$ cat config.mk
export PLATFORM = ihp-sg13g2
export DESIGN_NAME = inagu_ctrl_flat
export DESIGN_NICKNAME = d
export VERILOG_FILES = /design/src/rtl/inagu_ctrl_if.sv /design/src/rtl/inagu_ctrl.sv /design/src/flat_wrapper.sv
export SDC_FILE = /design/constraint.sdc
export NUM_CORES = 1
export LEC_CHECK = 0
export BUFFER_PORTS_ARGS = -buffer_cell sg13g2_buf_1
export CORE_UTILIZATION = 40
export DETAILED_ROUTE_END_ITERATION = 7
export PLACE_DENSITY = 0.72
export SYNTH_ARGS = -nofsm -noshare
export SYNTH_HDL_FRONTEND = slang
export SYNTH_SLANG_ARGS = --single-unit
$ cat constraint.sdc
create_clock -name clk -period 1.9 [get_ports clk]
set_input_delay 0.285 -clock clk [delete_from_list [all_inputs] [get_ports clk]]
set_output_delay 0.285 -clock clk [all_outputs]
set_load 0.1 [all_outputs]
$ cat src/rtl/inagu_ctrl_if.sv
// Job/step handshake bundle between the MVU input/weight AGU sequencer and its neighbours.
// master drives jobs and back-pressure; slave is the sequencer itself.
interface inagu_ctrl_if #(
    parameter int BCNT = 16
);
    logic            start;
    logic [BCNT-1:0] numsteps;
    logic            ready;
    logic            busy;
    logic            stall;
    logic            grp_end;
    logic            agu_clr;
    logic            agu_en;
    logic            rd_valid;
    logic            acc_done;
    logic            done;
    logic [31:0]     perf_stalls;

    modport master (
        output start, numsteps, stall, grp_end,
        input  ready, busy, agu_clr, agu_en, rd_valid, acc_done, done, perf_stalls
    );

    modport slave (
        input  start, numsteps, stall, grp_end,
        output ready, busy, agu_clr, agu_en, rd_valid, acc_done, done, perf_stalls
    );
endinterface

$ cat src/rtl/inagu_ctrl.sv
// Input/weight AGU sequencer: clear, stepped run under back-pressure, read-latency-aligned strobes.
// Optional stall-cycle counter enabled by defining INAGU_CTRL_PERF_EN.
module inagu_ctrl #(
    parameter int BCNT  = 16,
    parameter int RDLAT = 2
) (
    input logic         clk,
    input logic         clr,
    inagu_ctrl_if.slave bus
);
    typedef enum logic [2:0] {IDLE, CLEAR, RUN, DRAIN, DONE} state_t;

    localparam int DW = (RDLAT > 1) ? $clog2(RDLAT) : 1;

    state_t          state, state_nxt;
    logic [BCNT-1:0] cnt;
    logic [DW-1:0]   dcnt;
    logic [RDLAT:1]  en_pipe;
    logic [RDLAT:1]  acc_pipe;
    logic            accept;

    assign accept = (state == IDLE) && bus.start;

    always_comb begin
        state_nxt   = state;
        bus.ready   = 1'b0;
        bus.busy    = 1'b1;
        bus.agu_clr = 1'b0;
        bus.agu_en  = 1'b0;
        bus.done    = 1'b0;
        case (state)
            IDLE: begin
                bus.ready = 1'b1;
                bus.busy  = 1'b0;
                if (bus.start) state_nxt = CLEAR;
            end
            CLEAR: begin
                bus.agu_clr = 1'b1;
                state_nxt   = (cnt != '0) ? RUN : DRAIN;
            end
            RUN: begin
                bus.agu_en = ~bus.stall;
                if (!bus.stall && cnt == BCNT'(1)) state_nxt = DRAIN;
            end
            // Fixed RDLAT-cycle drain: after that many idle cycles the strobe
            // pipes are guaranteed empty, and a zero-length job gets the same timing.
            DRAIN: if (dcnt == DW'(RDLAT - 1)) state_nxt = DONE;
            DONE: begin
                bus.done  = 1'b1;
                state_nxt = IDLE;
            end
            default: state_nxt = IDLE;
        endcase
    end

    always_ff @(posedge clk) begin
        if (clr) begin
            state    <= IDLE;
            cnt      <= '0;
            dcnt     <= '0;
            en_pipe  <= '0;
            acc_pipe <= '0;
        end else begin
            state <= state_nxt;
            if (accept)          cnt <= bus.numsteps;
            else if (bus.agu_en) cnt <= cnt - BCNT'(1);
            dcnt        <= (state == DRAIN) ? dcnt + DW'(1) : '0;
            en_pipe[1]  <= bus.agu_en;
            acc_pipe[1] <= bus.agu_en & bus.grp_end;
            for (int i = 2; i <= RDLAT; i++) begin
                en_pipe[i]  <= en_pipe[i-1];
                acc_pipe[i] <= acc_pipe[i-1];
            end
        end
    end

    assign bus.rd_valid = en_pipe[RDLAT];
    assign bus.acc_done = acc_pipe[RDLAT];

`ifdef INAGU_CTRL_PERF_EN
    logic [31:0] perf_q;

    always_ff @(posedge clk) begin
        if (clr)
            perf_q <= '0;
        else if (accept)
            perf_q <= '0;
        else if (state == RUN && bus.stall && perf_q != '1)
            perf_q <= perf_q + 32'd1;
    end

    assign bus.perf_stalls = perf_q;
`else
    assign bus.perf_stalls = '0;
`endif
endmodule

$ cat src/flat_wrapper.sv
// flat-port wrapper written by rule: the top's interface ports become plain ports
module inagu_ctrl_flat 
#(
    parameter int BCNT  = 16,
    parameter int RDLAT = 2
)
  (clk, clr, bus_start, bus_numsteps, bus_stall, bus_grp_end, bus_ready, bus_busy, bus_agu_clr, bus_agu_en, bus_rd_valid, bus_acc_done, bus_done, bus_perf_stalls);
  inagu_ctrl_if #(.BCNT(BCNT)) bus_i ();
  input logic clk;
  input logic clr;
  input wire logic [$bits(bus_i.start)-1:0] bus_start;
  input wire logic [$bits(bus_i.numsteps)-1:0] bus_numsteps;
  input wire logic [$bits(bus_i.stall)-1:0] bus_stall;
  input wire logic [$bits(bus_i.grp_end)-1:0] bus_grp_end;
  output wire logic [$bits(bus_i.ready)-1:0] bus_ready;
  output wire logic [$bits(bus_i.busy)-1:0] bus_busy;
  output wire logic [$bits(bus_i.agu_clr)-1:0] bus_agu_clr;
  output wire logic [$bits(bus_i.agu_en)-1:0] bus_agu_en;
  output wire logic [$bits(bus_i.rd_valid)-1:0] bus_rd_valid;
  output wire logic [$bits(bus_i.acc_done)-1:0] bus_acc_done;
  output wire logic [$bits(bus_i.done)-1:0] bus_done;
  output wire logic [$bits(bus_i.perf_stalls)-1:0] bus_perf_stalls;
  assign bus_i.start = bus_start;
  assign bus_i.numsteps = bus_numsteps;
  assign bus_i.stall = bus_stall;
  assign bus_i.grp_end = bus_grp_end;
  assign bus_ready = bus_i.ready;
  assign bus_busy = bus_i.busy;
  assign bus_agu_clr = bus_i.agu_clr;
  assign bus_agu_en = bus_i.agu_en;
  assign bus_rd_valid = bus_i.rd_valid;
  assign bus_acc_done = bus_i.acc_done;
  assign bus_done = bus_i.done;
  assign bus_perf_stalls = bus_i.perf_stalls;
  inagu_ctrl #(.BCNT(BCNT), .RDLAT(RDLAT)) u_core (.clk(clk), .clr(clr), .bus(bus_i));
endmodule
$ cat ihp-sg13g2_excerpts/config.mk
# Some lines of ihp-sg13g2/config.mk
# The design's config.mk overrides what is set with ?=.
export DONT_USE_CELLS += \
sg13g2_lgcp_1 \
sg13g2_sighold \
sg13g2_slgcp_1 \
sg13g2_dfrbp_2
export MIN_ROUTING_LAYER    ?= Metal2
export MAX_ROUTING_LAYER    ?= Metal5
$ cat ihp-sg13g2_excerpts/tech.lef
# Some lines of ihp-sg13g2/lef/sg13g2_tech.lef
LAYER Metal2
  TYPE ROUTING ;
  DIRECTION VERTICAL ;
  PITCH 0.48 ;
  WIDTH 0.20 ;
END Metal2
LAYER Metal3
  TYPE ROUTING ;
  DIRECTION HORIZONTAL ;
  PITCH 0.42 ;
  WIDTH 0.20 ;
END Metal3
LAYER Metal4
  TYPE ROUTING ;
  DIRECTION VERTICAL ;
  PITCH 0.48 ;
  WIDTH 0.20 ;
END Metal4
LAYER Metal5
  TYPE ROUTING ;
  DIRECTION HORIZONTAL ;
  PITCH 0.42 ;
  WIDTH 0.20 ;
END Metal5
# Some lines of ihp-sg13g2/lef/sg13g2_stdcell.lef
SITE CoreSite
  CLASS CORE ;
  SIZE 0.48 BY 3.78 ;
END CoreSite
$ cat ihp-sg13g2_excerpts/setRC.tcl
# Some lines of ihp-sg13g2/setRC.tcl
# kohm/um and pF/um, for estimates until the routed wires are extracted.
set_layer_rc -layer Metal2 -resistance 2.53519E-03 -capacitance 1.69121E-04
set_layer_rc -layer Metal3 -resistance 1.54329E-03 -capacitance 1.82832E-04
set_layer_rc -layer Metal4 -resistance 6.31424E-04 -capacitance 1.66454E-04
set_layer_rc -layer Metal5 -resistance 6.84051E-04 -capacitance 8.57431E-05
set_wire_rc -signal -resistance 2.07259E-03 -capacitance 1.73072E-04
set_wire_rc -clock -resistance 2.48603E-03 -capacitance 1.44812E-04
$ cat ihp-sg13g2_excerpts/cells.lib
/* An excerpt, not the whole library; the values are those that the flow read. Cells: for some kinds
   of gate, the type with the most total area after synthesis of the first run. It also covers part
   of the worst setup path after layout of the first run. Delay tables are given for some arcs of
   that path, cut to the rows and columns near its slews and loads. Further tables are examples,
   with their first few index points only. Everything else is left out. */
/* ihp-sg13g2/lib/sg13g2_stdcell_typ_1p20V_25C.lib */
library (sg13g2_stdcell_typ_1p20V_25C) {
  delay_model : table_lookup;
  capacitive_load_unit (1,pf);
  leakage_power_unit : "1pW";
  time_unit : "1ns";
  voltage_unit : "1V";
  nom_temperature : 25;
  nom_voltage : 1.2;
  operating_conditions (sg13g2_stdcell_typ_1p20V_25C) {
    process : 1;
    temperature : 25;
    voltage : 1.2;
  }
  power_lut_template (POWER_7x7ds1) {
    variable_1 : input_transition_time;
    variable_2 : total_output_net_capacitance;
  }
  lu_table_template (TIMING_DELAY_7x7ds1) {
    variable_1 : input_net_transition;
    variable_2 : total_output_net_capacitance;
  }
  power_lut_template (passive_POWER_7x1ds1) {
    variable_1 : input_transition_time;
  }
  cell (sg13g2_a21oi_1) {
    area : 9.072;
    cell_leakage_power : 114.477;
    pin (Y) {
      direction : "output";
      function : "!((A1*A2)+B1)";
    }
    pin (A1) {
      direction : "input";
      capacitance : 0.00301392;
      rise_capacitance : 0.00298592;
      fall_capacitance : 0.00304192;
    }
    pin (A2) {
      direction : "input";
      capacitance : 0.00304949;
      rise_capacitance : 0.00309582;
      fall_capacitance : 0.00300316;
    }
    pin (B1) {
      direction : "input";
      capacitance : 0.00287829;
      rise_capacitance : 0.0029488;
      fall_capacitance : 0.00280779;
    }
  }
  cell (sg13g2_buf_1) {
    area : 7.2576;
    cell_leakage_power : 110.317;
    pin (X) {
      direction : "output";
      function : "A";
      timing () {
        related_pin : "A";
        timing_sense : positive_unate;
        timing_type : combinational;
        cell_rise (TIMING_DELAY_7x7ds1) {
          index_1 ("0.0966, 0.174");
          index_2 ("0.0648, 0.108, 0.18");
          values ( \
            "0.26469, 0.385024, 0.585176", \
            "0.286279, 0.406452, 0.606907" \
          );
        }
      }
      internal_power () {
        related_pin : "A";
        rise_power (POWER_7x7ds1) {
          index_1 ("0.0186, 0.0966, 0.174");
          index_2 ("0.001, 0.0234");
          values ( \
            "0.00571442, 0.00612442", \
            "0.00544305, 0.00577911", \
            "0.00548104, 0.00572757" \
          );
        }
      }
    }
    pin (A) {
      direction : "input";
      capacitance : 0.00226339;
      rise_capacitance : 0.00229273;
      fall_capacitance : 0.00223405;
    }
  }
  cell (sg13g2_dfrbpq_1) {
    area : 48.9888;
    cell_leakage_power : 510.516;
    pin (Q) {
      direction : "output";
      function : "IQ";
      timing () {
        related_pin : "CLK";
        timing_sense : non_unate;
        timing_type : rising_edge;
        cell_rise (TIMING_DELAY_7x7ds1) {
          index_1 ("0.0186, 0.0966, 0.174");
          index_2 ("0.0234, 0.039, 0.0648");
          values ( \
            "0.221556, 0.264872, 0.336742", \
            "0.259702, 0.303134, 0.374646", \
            "0.28525, 0.328671, 0.400172" \
          );
        }
      }
    }
    pin (CLK) {
      direction : "input";
      capacitance : 0.00276968;
      rise_capacitance : 0.00296935;
      fall_capacitance : 0.00253673;
      internal_power () {
        rise_power (passive_POWER_7x1ds1) {
          index_1 ("0.0186, 0.0966");
          values ( \
            "0.0110468, 0.0106605" \
          );
        }
      }
    }
    pin (D) {
      direction : "input";
      capacitance : 0.00141962;
      rise_capacitance : 0.00140953;
      fall_capacitance : 0.00142972;
    }
    pin (RESET_B) {
      direction : "input";
      capacitance : 0.00508666;
      rise_capacitance : 0.00509659;
      fall_capacitance : 0.00507838;
    }
    ff (IQ,IQN) {
      clear : "RESET_B'";
      clocked_on : "CLK";
      next_state : "D";
    }
  }
  cell (sg13g2_inv_1) {
    area : 5.4432;
    pin (Y) {
      direction : "output";
      function : "!(A)";
      timing () {
        related_pin : "A";
        timing_sense : negative_unate;
        timing_type : combinational;
        cell_rise (TIMING_DELAY_7x7ds1) {
          index_1 ("0.0966, 0.174, 0.3294");
          index_2 ("0.001, 0.0234, 0.039");
          values ( \
            "0.0398334, 0.127379, 0.172342", \
            "0.0494593, 0.16103, 0.211237", \
            "0.06145, 0.213087, 0.276414" \
          );
        }
      }
    }
    pin (A) {
      direction : "input";
      capacitance : 0.00286745;
      rise_capacitance : 0.0029192;
      fall_capacitance : 0.00281571;
    }
  }
  cell (sg13g2_nand2_2) {
    area : 10.8864;
    pin (Y) {
      direction : "output";
      function : "!(A*B)";
      timing () {
        related_pin : "B";
        timing_sense : negative_unate;
        timing_type : combinational;
        cell_fall (TIMING_DELAY_7x7ds1) {
          index_1 ("0.0186, 0.0966, 0.174");
          index_2 ("0.001, 0.0468");
          values ( \
            "0.0335398, 0.133185", \
            "0.0573555, 0.170153", \
            "0.0707263, 0.201703" \
          );
        }
      }
    }
    pin (A) {
      direction : "input";
      capacitance : 0.00559162;
      rise_capacitance : 0.00568422;
      fall_capacitance : 0.00549903;
    }
    pin (B) {
      direction : "input";
      capacitance : 0.00571313;
      rise_capacitance : 0.00595231;
      fall_capacitance : 0.00547395;
    }
  }
}
# == Word-level counts from Yosys, hierarchy flattened ==
# Index checks and enable logic that the tools add are counted.
# W data, S select, Z words.
# totals
regBits,24
inputBits,21
out_inout_bits,39
wordCells,38
# classes
add_sub_neg,2
eq_ne,8
muxes,12
bitwise_logic,3
reduce_logical,8
# op_table
operator,n
$mux W16,2
$eq A16 B1 Y1 const B,1
$reduce_bool A16 Y1,1
$sub A16 B1 Y16 const B,1
$pmux W3 S4,1
$mux W3,3
$eq A3 B2 Y1 const B,2
$mux W1,6
$ne A2 B1 Y1 const B,2
$eq A3 B1 Y1 const B,1
$eq A3 B3 Y1 const B,1
$logic_not A3 Y1,1
$reduce_and A3 Y1,1
$logic_and A1 B1 Y1,2
$ne A2 B2 Y1 const B,1
$not A1 Y1,2
$reduce_bool A2 Y1,1
$reduce_or A2 Y1,1
$add A1 B1 Y1 const B,1
$and A1 B1 Y1,1
$logic_not A1 Y1,1

# == Logic depth before layout (Yosys ltp) ==
# Gate-level depths: netlist of the first run.
# depth
word_depth,4
ltp_mapped,6
mapped_depth_nobuf,6

# == Worst setup path before layout of the first run ==
# Ideal clock, no wire load.
# synth_timing
path_type,reg-to-output
from,reg u_core.state[1]
to,out bus_busy
arrival_time_ps,1384
t_required_ps,1615
path_slack_ps,231
path_stages_with_launch,3
path_buffers,0
cell_sequence,dfrbpq_1 -> nor3_2 -> inv_1
# synth_via
elab_chain_cells,2
# synth_lines
element,line_no,text
"start, declared",inagu_ctrl.sv:15,"state_t state, state_nxt;"
"start signal, assigned",inagu_ctrl.sv:64,state <= state_nxt;
$logic_not A3 Y1,inagu_ctrl.sv:31,case (state)
$mux W1,inagu_ctrl.sv:31,
"end, declared",flat_wrapper.sv:16,output wire logic [$bits(bus_i.busy)-1:0] bus_busy;
# No other way between the ends.

# == Worst setup path after layout of the first run ==
# layout_timing
from,reg u_core.state[1]
to,out bus_agu_en
# layout_via
elab_chain_cells,2
# layout_lines
element,line_no,text
$eq A3 B2 Y1,inagu_ctrl.sv:31,
$mux W1,inagu_ctrl.sv:31,
"end, declared",flat_wrapper.sv:18,output wire logic [$bits(bus_i.agu_en)-1:0] bus_agu_en;
# No other way between the ends.

# == Cells and area after synthesis of the first run, for the excerpt's cell types ==
# synth_cell_usage
cell,n,total_area_um2
dfrbpq_1,24,1175.7
buf_1,36,261.3
a21oi_1,21,190.5
inv_1,13,70.8
nand2_2,1,10.9
other types (25),91,919.6
total,186,2628.8

# == Slew, load and delay along the final worst setup path of the first run ==
# With extracted wires. A load is pins plus wire; the timer also models wire resistance, so a delay can differ from the table's value at that load.
# layout_launch
path_type,reg-to-output
launch_clk_at_ns,0.1862
# layout_arcs
cell,pins,edges,input_wire_delay_ns,in_slew_ns,load_cap_pF,arc_delay_ns,t_out_ns
dfrbpq_1,CLK->Q,rise->rise,0.0000,0.0433,0.0325,0.2589,0.4450
nor2b_2,B_N->Y,rise->rise,0.0001,0.1372,0.0229,0.1946,0.6398
nand2_2,B->Y,rise->fall,0.0002,0.1094,0.0332,0.1406,0.7806
inv_1,A->Y,fall->rise,0.0005,0.1234,0.0320,0.1646,0.9457
buf_1,A->X,rise->rise,0.0003,0.1453,0.1041,0.3862,1.3321
# layout_capture
arrival_time_ns,1.3341
t_required_ns,1.6150
path_slack_ns,0.2809

==> results.json, run 1 <==
{
  "nFillCells": 404,
  "worst_slew_pin_slew_ps": 425,
  "io_buffers": 27,
  "fp-row-count": 21,
  "power_density_nw_per_um2": 429,
  "pin_count": 60,
  "crit_path_start": "u_core.state[1]",
  "antenna_left": 0,
  "tap-cell-count": 0,
  "die_h_um": 116,
  "ys_ff_latch": 24,
  "syn_area_um2": 2630,
  "layout_commonest_cell": "tielo",
  "antenna_found_initial": 0,
  "cts-root-buf": "buf_4",
  "drv_fanout": 0,
  "initial_core_util_pct": 41.1,
  "finalSetupTns_ps": 0,
  "cts_hold_buf": 0,
  "hpwlAfterDp_um": 4170,
  "status": "complete, no violations",
  "slew_headroom_pct": 83.0,
  "ir_worst_vdd_v": 0.00434,
  "worstSetupPathType": "reg -> out",
  "clock_latency_ps": 190,
  "cts_sinks": 24,
  "crit_family": "buffers and inverters",
  "gp_congestion": 0.520,
  "skew_ps": 6.30,
  "multi_input_area_um2": 1100,
  "area_delta_synth_final_pct": 15.9,
  "cp_slowest_cell": "buf_1",
  "gr-usage-metal2_pct": 13.4,
  "synth_seq_area_share_pct": 44.7,
  "cts_inserted_buffers": 5,
  "ff_latch_area_um2": 1180,
  "synth_cell_types": 30,
  "p_leak_nw": 216,
  "slew_viol_final": 0,
  "via_per_inst": 4.99,
  "synth_cells": 186,
  "hold_path_class": "in -> reg",
  "finalHoldViolations": 0,
  "cp-start-kind": "register",
  "vias": 1193,
  "cts_tree": "built",
  "grt_overflow": 0,
  "end_kind": "output pin",
  "final_area_um2": 3050,
  "drc_errors": 0,
  "setup_viol": 0,
  "grt_pass1_vias": 1245,
  "grt_pass1_wl_um": 7860,
  "grt.busiest_layer": "Metal2",
  "drt_iter0_drc": 87,
  "routed_wl_um": 4950,
  "metal4_usage_pct": 0,
  "rsz0062_at_grt": "no",
  "grt_usage_pct": 5.27,
  "core_um2": 6400,
  "final_cell_mix": "tielo (32), buf_1 (31), dfrbpq_1 (24), tiehi (24), a21oi_1 (21)",
  "cp.arrival_ps": 1330,
  "first_pass_iters": 4,
  "die_area_um2": 13500,
  "drv_cap": 0,
  "die_x_um": 116,
  "min-delay-start": "bus_grp_end",
  "diodes": 0,
  "nets": 262,
  "wl_per_cell_um": 20.7,
  "path_buf_inv": 2,
  "cts_buffer_depth": 2,
  "drive_above_1_share_pct": 5.44,
  "max_stage_delay_ps": 390,
  "grt_max_degree": 9,
  "placed_area_um2": 2980,
  "path_clk_slew_ps": 50,
  "path_cells": "nor2b_2 -> nand2_2 -> inv_1 -> buf_1",
  "critical_path_required_ps": 1620,
  "use_metal3_pct": 8.32,
  "cts.repair.resized": 0,
  "cp_max_fo": 8,
  "cts_setup_buffers": 0,
  "htreeDepth": 2,
  "period_minus_slack_ps": 1620,
  "regToRegStartpoint": "u_core.state[1]",
  "fmax_mhz": 618,
  "avgSynthCellArea_um2": 14.1,
  "yosys_warnings": 1,
  "fin_crit_sh_pct": 85.2
}
[synth_stat cells]
cell type | n | area, um^2
or4_1 | 1 | 14.5
a21oi_1 | 21 | 191
buf_2 | 1 | 9.07
or3_1 | 2 | 25.4
nand2_1 | 8 | 58.1
nor2b_1 | 4 | 36.3
dfrbpq_1 | 24 | 1180
nand4_1 | 2 | 21.8
nor2b_2 | 1 | 12.7
nand3b_1 | 1 | 12.7
nor4_2 | 3 | 65.3
tiehi | 1 | 7.26
nor4_1 | 4 | 43.5
nor3_1 | 10 | 90.7
nand3_1 | 6 | 54.4
mux2_1 | 1 | 18.1
xnor2_1 | 2 | 29.0
tielo | 1 | 7.26
a221oi_1 | 2 | 29.0
nor2_1 | 15 | 109
a22oi_1 | 7 | 75.9
nor2_2 | 1 | 10.9
nand2_2 | 1 | 10.9
nor3_2 | 2 | 32.7
o21ai_1 | 8 | 72.6
buf_1 | 36 | 261
a21o_1 | 3 | 38.1
and2_1 | 3 | 27.2
nand2b_1 | 2 | 18.1
inv_1 | 13 | 70.8
[report_power, final]
group          switching [W]  internal (W)
combinational       0.000272     0.0000701
sequential         0.0000286      0.000737
clock               0.000104     0.0000971
[flip-flops by register name (all words and copies together) (netlist names)]
signal / count
u_core.acc_pipe: 2
u_core.dcnt: 1
u_core.state: 3
u_core.cnt: 16
u_core.en_pipe: 2
[layer usage]
metal / part of all wire, % / routed length [um]
Metal3: 45 / 2250
Metal2: 53 / 2650
Metal5: 0 / 0
Metal4: 1.1 / 53
[through the flow]
| stage | std cells | util (%) | setup slack (ps) | hold WS [ps] | total power (W) |
|---|---|---|---|---|---|
| 2_1_floorplan | 240 | - | 231 | 240 | 0.00107 |
| 3_3_place_gp | 234 | 46.5 | 512 | 248 | 0.00111 |
| 3_5_place_dp | 234 | 46.5 | 476 | 250 | 0.00111 |
| 4_1_cts | 239 | 47.6 | 270 | 226 | 0.00131 |
| 5_1_grt | 239 | 47.6 | 153 | 220 | 0.00137 |
| 6_report | 239 | 47.6 | 281 | 231 | 0.00131 |
[cell families (layout without fill, tap and decap cells)]
family          Yosys count  count (layout)  synth area share [%]
simple gates             66              66                  24.5
buf+inv                  50              49                  13.0
compound gates           41              41                  15.5
flops                    24              24                  44.7
other cells               2              56                 0.552
xor+xnor                  2               2                  1.10
mux                       1               1                 0.690
[final cells by class]
cell class                 count  area share (%)
multi-input combinational    110            36.0
clock buffer                   5            2.38
timing repair buffer          31            7.38
inverter                      13            2.32
sequential                    24            38.6
tie                           56            13.3
[final timing paths]
kind / end / slack [ps] / cells after the start
worst min-delay path: u_core.acc_pipe[1] / 230 / 2
worst max-delay path: bus_agu_en / 280 / 4
worst min register to register: u_core.dcnt / 260 / 1
worst max register to register: u_core.cnt[8] / 680 / 6
(Power assumes the default switching activity.)
==> run 2, diff against run 1 <==
--- a/config.mk
+++ b/config.mk
@@ -6,6 +6,7 @@
 export NUM_CORES = 1
 export LEC_CHECK = 0
 export BUFFER_PORTS_ARGS = -buffer_cell sg13g2_buf_1
+export CORE_ASPECT_RATIO = 0.6
 export CORE_UTILIZATION = 40
 export DETAILED_ROUTE_END_ITERATION = 7
 export PLACE_DENSITY = 0.72
==> run 2 against run 1 <==
  * Clock power is 2% higher
  * Power increased by 0.56%
  * Setup slack lost 72 ps
  * Via count is 0.50% higher
  * Utilization increased by 0.77 points
  * Critical path type unchanged
  * Sequential share of layout area unchanged
  * Maximum frequency fell by 4.3%
  * Global-route usage up 0.25 points
  * Register-to-register slack got worse by 70 ps
  * Count of clock-buffer cells in the layout did not move
  * Highest routed layer unchanged
  * Wire length rose by 5.6%
  * Critical endpoint unchanged
==> results.json, run 2 (synthesis results as in run 1) <==
{
  "cts.repair.resized": 0,
  "cts_tree": "built",
  "fmax_mhz": 591,
  "path_buf_inv": 2,
  "r2r_cells": 5,
  "skew_ps": 3.43,
  "status": "complete, no violations",
  "largest_reg_flops": 16,
  "cts_hold_buf": 0,
  "initial_core_util_pct": 41.7,
  "pin_count": 60,
  "cp.arrival_ps": 1410,
  "antenna_found_initial": 0,
  "vias": 1199,
  "slew_headroom_pct": 83.1,
  "die_x_um": 140,
  "cp-start-kind": "register",
  "worst_slew_pin_slew_ps": 425,
  "crit_family": "buffers and inverters",
  "cp_slowest_cell": "buf_1",
  "net-switching-power_w": 0.000412,
  "grt_pass1_vias": 1271,
  "drc_errors": 0,
  "p_leak_nw": 208,
  "die_area_um2": 13700,
  "tap-cell-count": 0,
  "nets": 262,
  "cts_buffer_depth": 2,
  "reg_top3": "u_core.cnt: 16 flops, u_core.state: 3 flops",
  "power_frac_comb_pct": 26.2,
  "cts_sinks": 24,
  "hold_path_class": "in -> reg",
  "finalHoldViolations": 0,
  "core_um2": 6300,
  "fp-row-count": 16,
  "grt_usage_pct": 5.52,
  "power_density_nw_per_um2": 432,
  "first_pass_iters": 4,
  "clkPwrFrac_pct": 15.6,
  "cts_setup_buffers": 0,
  "via_per_inst": 5.02,
  "hpwlAfterDp_um": 4330,
  "finalSetupTns_ps": 0,
  "drv_fanout": 0,
  "wl_per_cell_um": 21.9,
  "antenna_left": 0,
  "placed_area_um2": 2980,
  "period_minus_slack_ps": 1690,
  "ir_worst_vdd_v": 0.00319,
  "end_kind": "output pin",
  "rsz0062_at_grt": "no",
  "max_stage_delay_ps": 390,
  "pre_cts_ws_ps": 431,
  "grt_overflow": 0,
  "gp_congestion": 0.491,
  "whs_path_depth": 2,
  "drive_above_1_share_pct": 5.44,
  "drt_iter0_drc": 46,
  "routed_wl_um": 5230,
  "path_cells": "nor2b_2 -> nand2_2 -> inv_1 -> buf_1",
  "cp_max_fo": 8,
  "diodes": 0,
  "netSwitchingFraction_pct": 31.3,
  "clock_latency_ps": 190,
  "htreeDepth": 2,
  "setup_viol": 0,
  "layout_commonest_cell": "tielo",
  "cts-root-buf": "buf_4",
  "path_clk_slew_ps": 40,
  "crit_cells": 4,
  "final_area_um2": 3050,
  "drv_cap": 0,
  "grt_max_degree": 9,
  "grt_pass1_wl_um": 8180,
  "slew_viol_final": 0,
  "cts_inserted_buffers": 5,
  "regMostFlops": "u_core.cnt",
  "fin_crit_sh_pct": 89.0,
  "area_delta_synth_final_pct": 15.9,
  "worst_slack_ps": 209,
  "p_int_w": 0.000904,
  "worstSetupPathType": "reg -> out",
  "critical_path_required_ps": 1620,
  "pwr-share-seq_pct": 58.2,
  "final.hold.worst_slack_ps": 228,
  "final_cell_mix": "tielo (32), buf_1 (31), dfrbpq_1 (24), tiehi (24), a21oi_1 (21)",
  "die_h_um": 97.8,
  "io_buffers": 27
}
## run 2: cell counts in the layout (fill, tap and decap cells not counted)
No cell type changed its count.
## run 2: metrics by stage
step	power, W	util (%)	cells
after floorplan	0.00107	-	240
after global placement	0.00111	47.2	234
after global routing	0.00137	48.4	239
after detailed placement	0.00112	47.2	234
after CTS	0.00132	48.4	239
final	0.00132	48.4	239
## run 2: final cells by class
cell class / count / area, um^2
Clock buffer: 5 / 72.6
Inverter: 13 / 70.8
Timing Repair Buffer: 31 / 225
Sequential cell: 24 / 1180
Tie cell: 56 / 406
Multi-Input combinational cell: 110 / 1100
Fill cell: 398 / 3250
## run 2: worst paths after layout
check,start,end,slack [ps]
hold reg to reg,u_core.dcnt,u_core.dcnt,260
setup / recovery,u_core.state[1],bus_agu_en,210
setup reg to reg,u_core.state[1],u_core.cnt[14],610
hold / removal,bus_grp_end,u_core.acc_pipe[1],230
## run 2: worst register-to-register path: stages (launching register included)
cell and delay [ps]:
dfrbpq_1 270, nor2b_2 200, nand3_1 310, nor3_1 170, xnor2_1 130, a21oi_1 80
## run 2: power groups by stage
stage	Sequential, W	Clock (W)	Combinational [W]
final	0.000766	0.000205	0.000345
after global routing	0.000769	0.000231	0.000373
after CTS	0.000765	0.000211	0.000342
after detailed placement	0.000774	0	0.000341
after global placement	0.000773	0	0.000340
after floorplan	0.000769	0	0.000305
## run 2: per-layer routing
layer	routed length, um	up-vias	global-route usage (%)
Metal1	-	677	-
Metal2	2620	505	12.8
Metal3	2540	17	9.71
Metal4	66	0	0
Metal5	0	-	0
==> run 3, diff against run 2 <==
--- a/config.mk
+++ b/config.mk
@@ -9,7 +9,7 @@
 export CORE_ASPECT_RATIO = 0.6
 export CORE_UTILIZATION = 40
 export DETAILED_ROUTE_END_ITERATION = 7
-export PLACE_DENSITY = 0.72
+export PLACE_DENSITY = 0.66
 export SYNTH_ARGS = -nofsm -noshare
 export SYNTH_HDL_FRONTEND = slang
 export SYNTH_SLANG_ARGS = --single-unit
==> run 3 against run 2 <==
  * Sequential power about the same
  * Critical path type unchanged
  * Utilization is the same
  * Clock power barely moved
  * Final cell count stayed put
  * Sequential share of layout area stayed put
  * Via count up 0.83%
  * Power rose by 0.30%
  * Maximum frequency rose by 1.3%
  * Critical path depth unchanged
  * Non-clock buffer count unchanged
  * Design area is the same
  * Clock skew up 2.8 ps
==> results.json, run 3 (synthesis results as in run 1) <==
{
  "end_kind": "output pin",
  "total_power_w": 0.00132,
  "grt_overflow": 0,
  "wl_metal2_um": 2400,
  "setup_viol": 0,
  "drt_iter0_drc": 70,
  "initial_core_util_pct": 41.7,
  "io_buffers": 27,
  "multi_input_area_um2": 1100,
  "cts_hold_buf": 0,
  "reg_top3": "u_core.cnt: 16 flops, u_core.state: 3 flops",
  "ff_latch_area_um2": 1180,
  "finalHoldViolations": 0,
  "diodes": 0,
  "core_um2": 6300,
  "wl_metal4_um": 38,
  "cts_inserted_buffers": 5,
  "area_delta_synth_final_pct": 15.9,
  "fp-row-count": 16,
  "grt_max_degree": 9,
  "period_minus_slack_ps": 1670,
  "htreeDepth": 2,
  "grt_pass1_vias": 1288,
  "worstSetupPathType": "reg -> out",
  "regMostFlops": "u_core.cnt",
  "gp_congestion": 0.478,
  "worst_slew_pin_slew_ps": 420,
  "die_x_um": 140,
  "cp_max_fo": 8,
  "antenna_left": 0,
  "pin_count": 60,
  "rsz0062_at_grt": "no",
  "cts.repair.resized": 0,
  "path_clk_slew_ps": 40,
  "die_h_um": 97.8,
  "cp-start-kind": "register",
  "skew_ps": 6.20,
  "worst_slack_ps": 231,
  "die_area_um2": 13700,
  "slew_viol_final": 0,
  "ir_worst_vdd_v": 0.00218,
  "first_pass_iters": 4,
  "cts_tree": "built",
  "p_leak_nw": 207,
  "slew_headroom_pct": 83.2,
  "nets": 262,
  "cts-root-buf": "buf_4",
  "fin_crit_sh_pct": 87.8,
  "nFillCells": 397,
  "hold_path_class": "in -> reg",
  "critical_path_required_ps": 1620,
  "power_density_nw_per_um2": 433,
  "grt_usage_pct": 5.55,
  "tap-cell-count": 0,
  "wl_per_cell_um": 21.8,
  "drive_above_1_share_pct": 5.44,
  "cts_buffer_depth": 2,
  "cts_setup_buffers": 0,
  "drv_fanout": 0,
  "final_cell_mix": "tielo (32), buf_1 (31), dfrbpq_1 (24), tiehi (24), a21oi_1 (21)",
  "cts_sinks": 24,
  "clock_latency_ps": 190,
  "status": "complete, no violations",
  "pre_cts_ws_ps": 440,
  "finalNonFillerCells": 239,
  "wl_metal3_um": 2760,
  "antenna_found_initial": 0,
  "via_per_inst": 5.06,
  "largest_reg_flops": 16,
  "dp.cells": 234,
  "finalSetupTns_ps": 0,
  "drc_errors": 0,
  "cp.arrival_ps": 1380,
  "vias": 1209,
  "drv_cap": 0,
  "fmax_mhz": 599,
  "hpwlAfterDp_um": 4230,
  "layout_commonest_cell": "tielo",
  "grt_pass1_wl_um": 8220,
  "routed_wl_um": 5200
}
## run 3: cell counts in the layout (fill, tap and decap cells not counted)
Identical to the previous run, type by type.
## run 3: worst paths after layout
kind              startpoint            endpoint  slack, ps  depth (start not counted)
min              bus_grp_end  u_core.acc_pipe[1]        230                          2
min reg2reg      u_core.dcnt         u_core.dcnt        260                          1
max          u_core.state[1]          bus_agu_en        230                          4
max reg2reg  u_core.state[1]      u_core.cnt[14]        630                          5
## run 3: layout make-up
cell class,instances,share of cell area (%)
sequential,24,38.6
multi-input combinational,110,36.0
inverter,13,2.32
timing repair buffer,31,7.38
tie,56,13.3
clock buffer,5,2.38
## run 3: worst max-delay path, cell delays in order, from the launching register on
cell	delay [ps]
dfrbpq_1	270
nor2b_2	200
nand2_2	150
inv_1	180
buf_1	390
## run 3: through the flow
stage                     area (um^2)  hold slack [ps]  util [%]
after floorplan                  3020              240         -
final                            3050              233      48.4
after CTS                        3050              227      48.4
after global placement           2980              251      47.2
after global routing             3050              226      48.4
after detailed placement         2980              251      47.2
## run 3: power breakdown
group,internal (W),switching [W]
clock network,0.0000972,0.000110
registers,0.000736,0.0000287
logic,0.0000701,0.000277
total,0.000904,0.000416
## run 3: layer usage
metal / global-route usage, % / vias up / share of wire [%]
Metal1: - / 676 / -
Metal2: 12.0 / 522 / 46
Metal3: 10.4 / 11 / 53
Metal4: 0 / 0 / 0.73
Metal5: 0 / - / 0
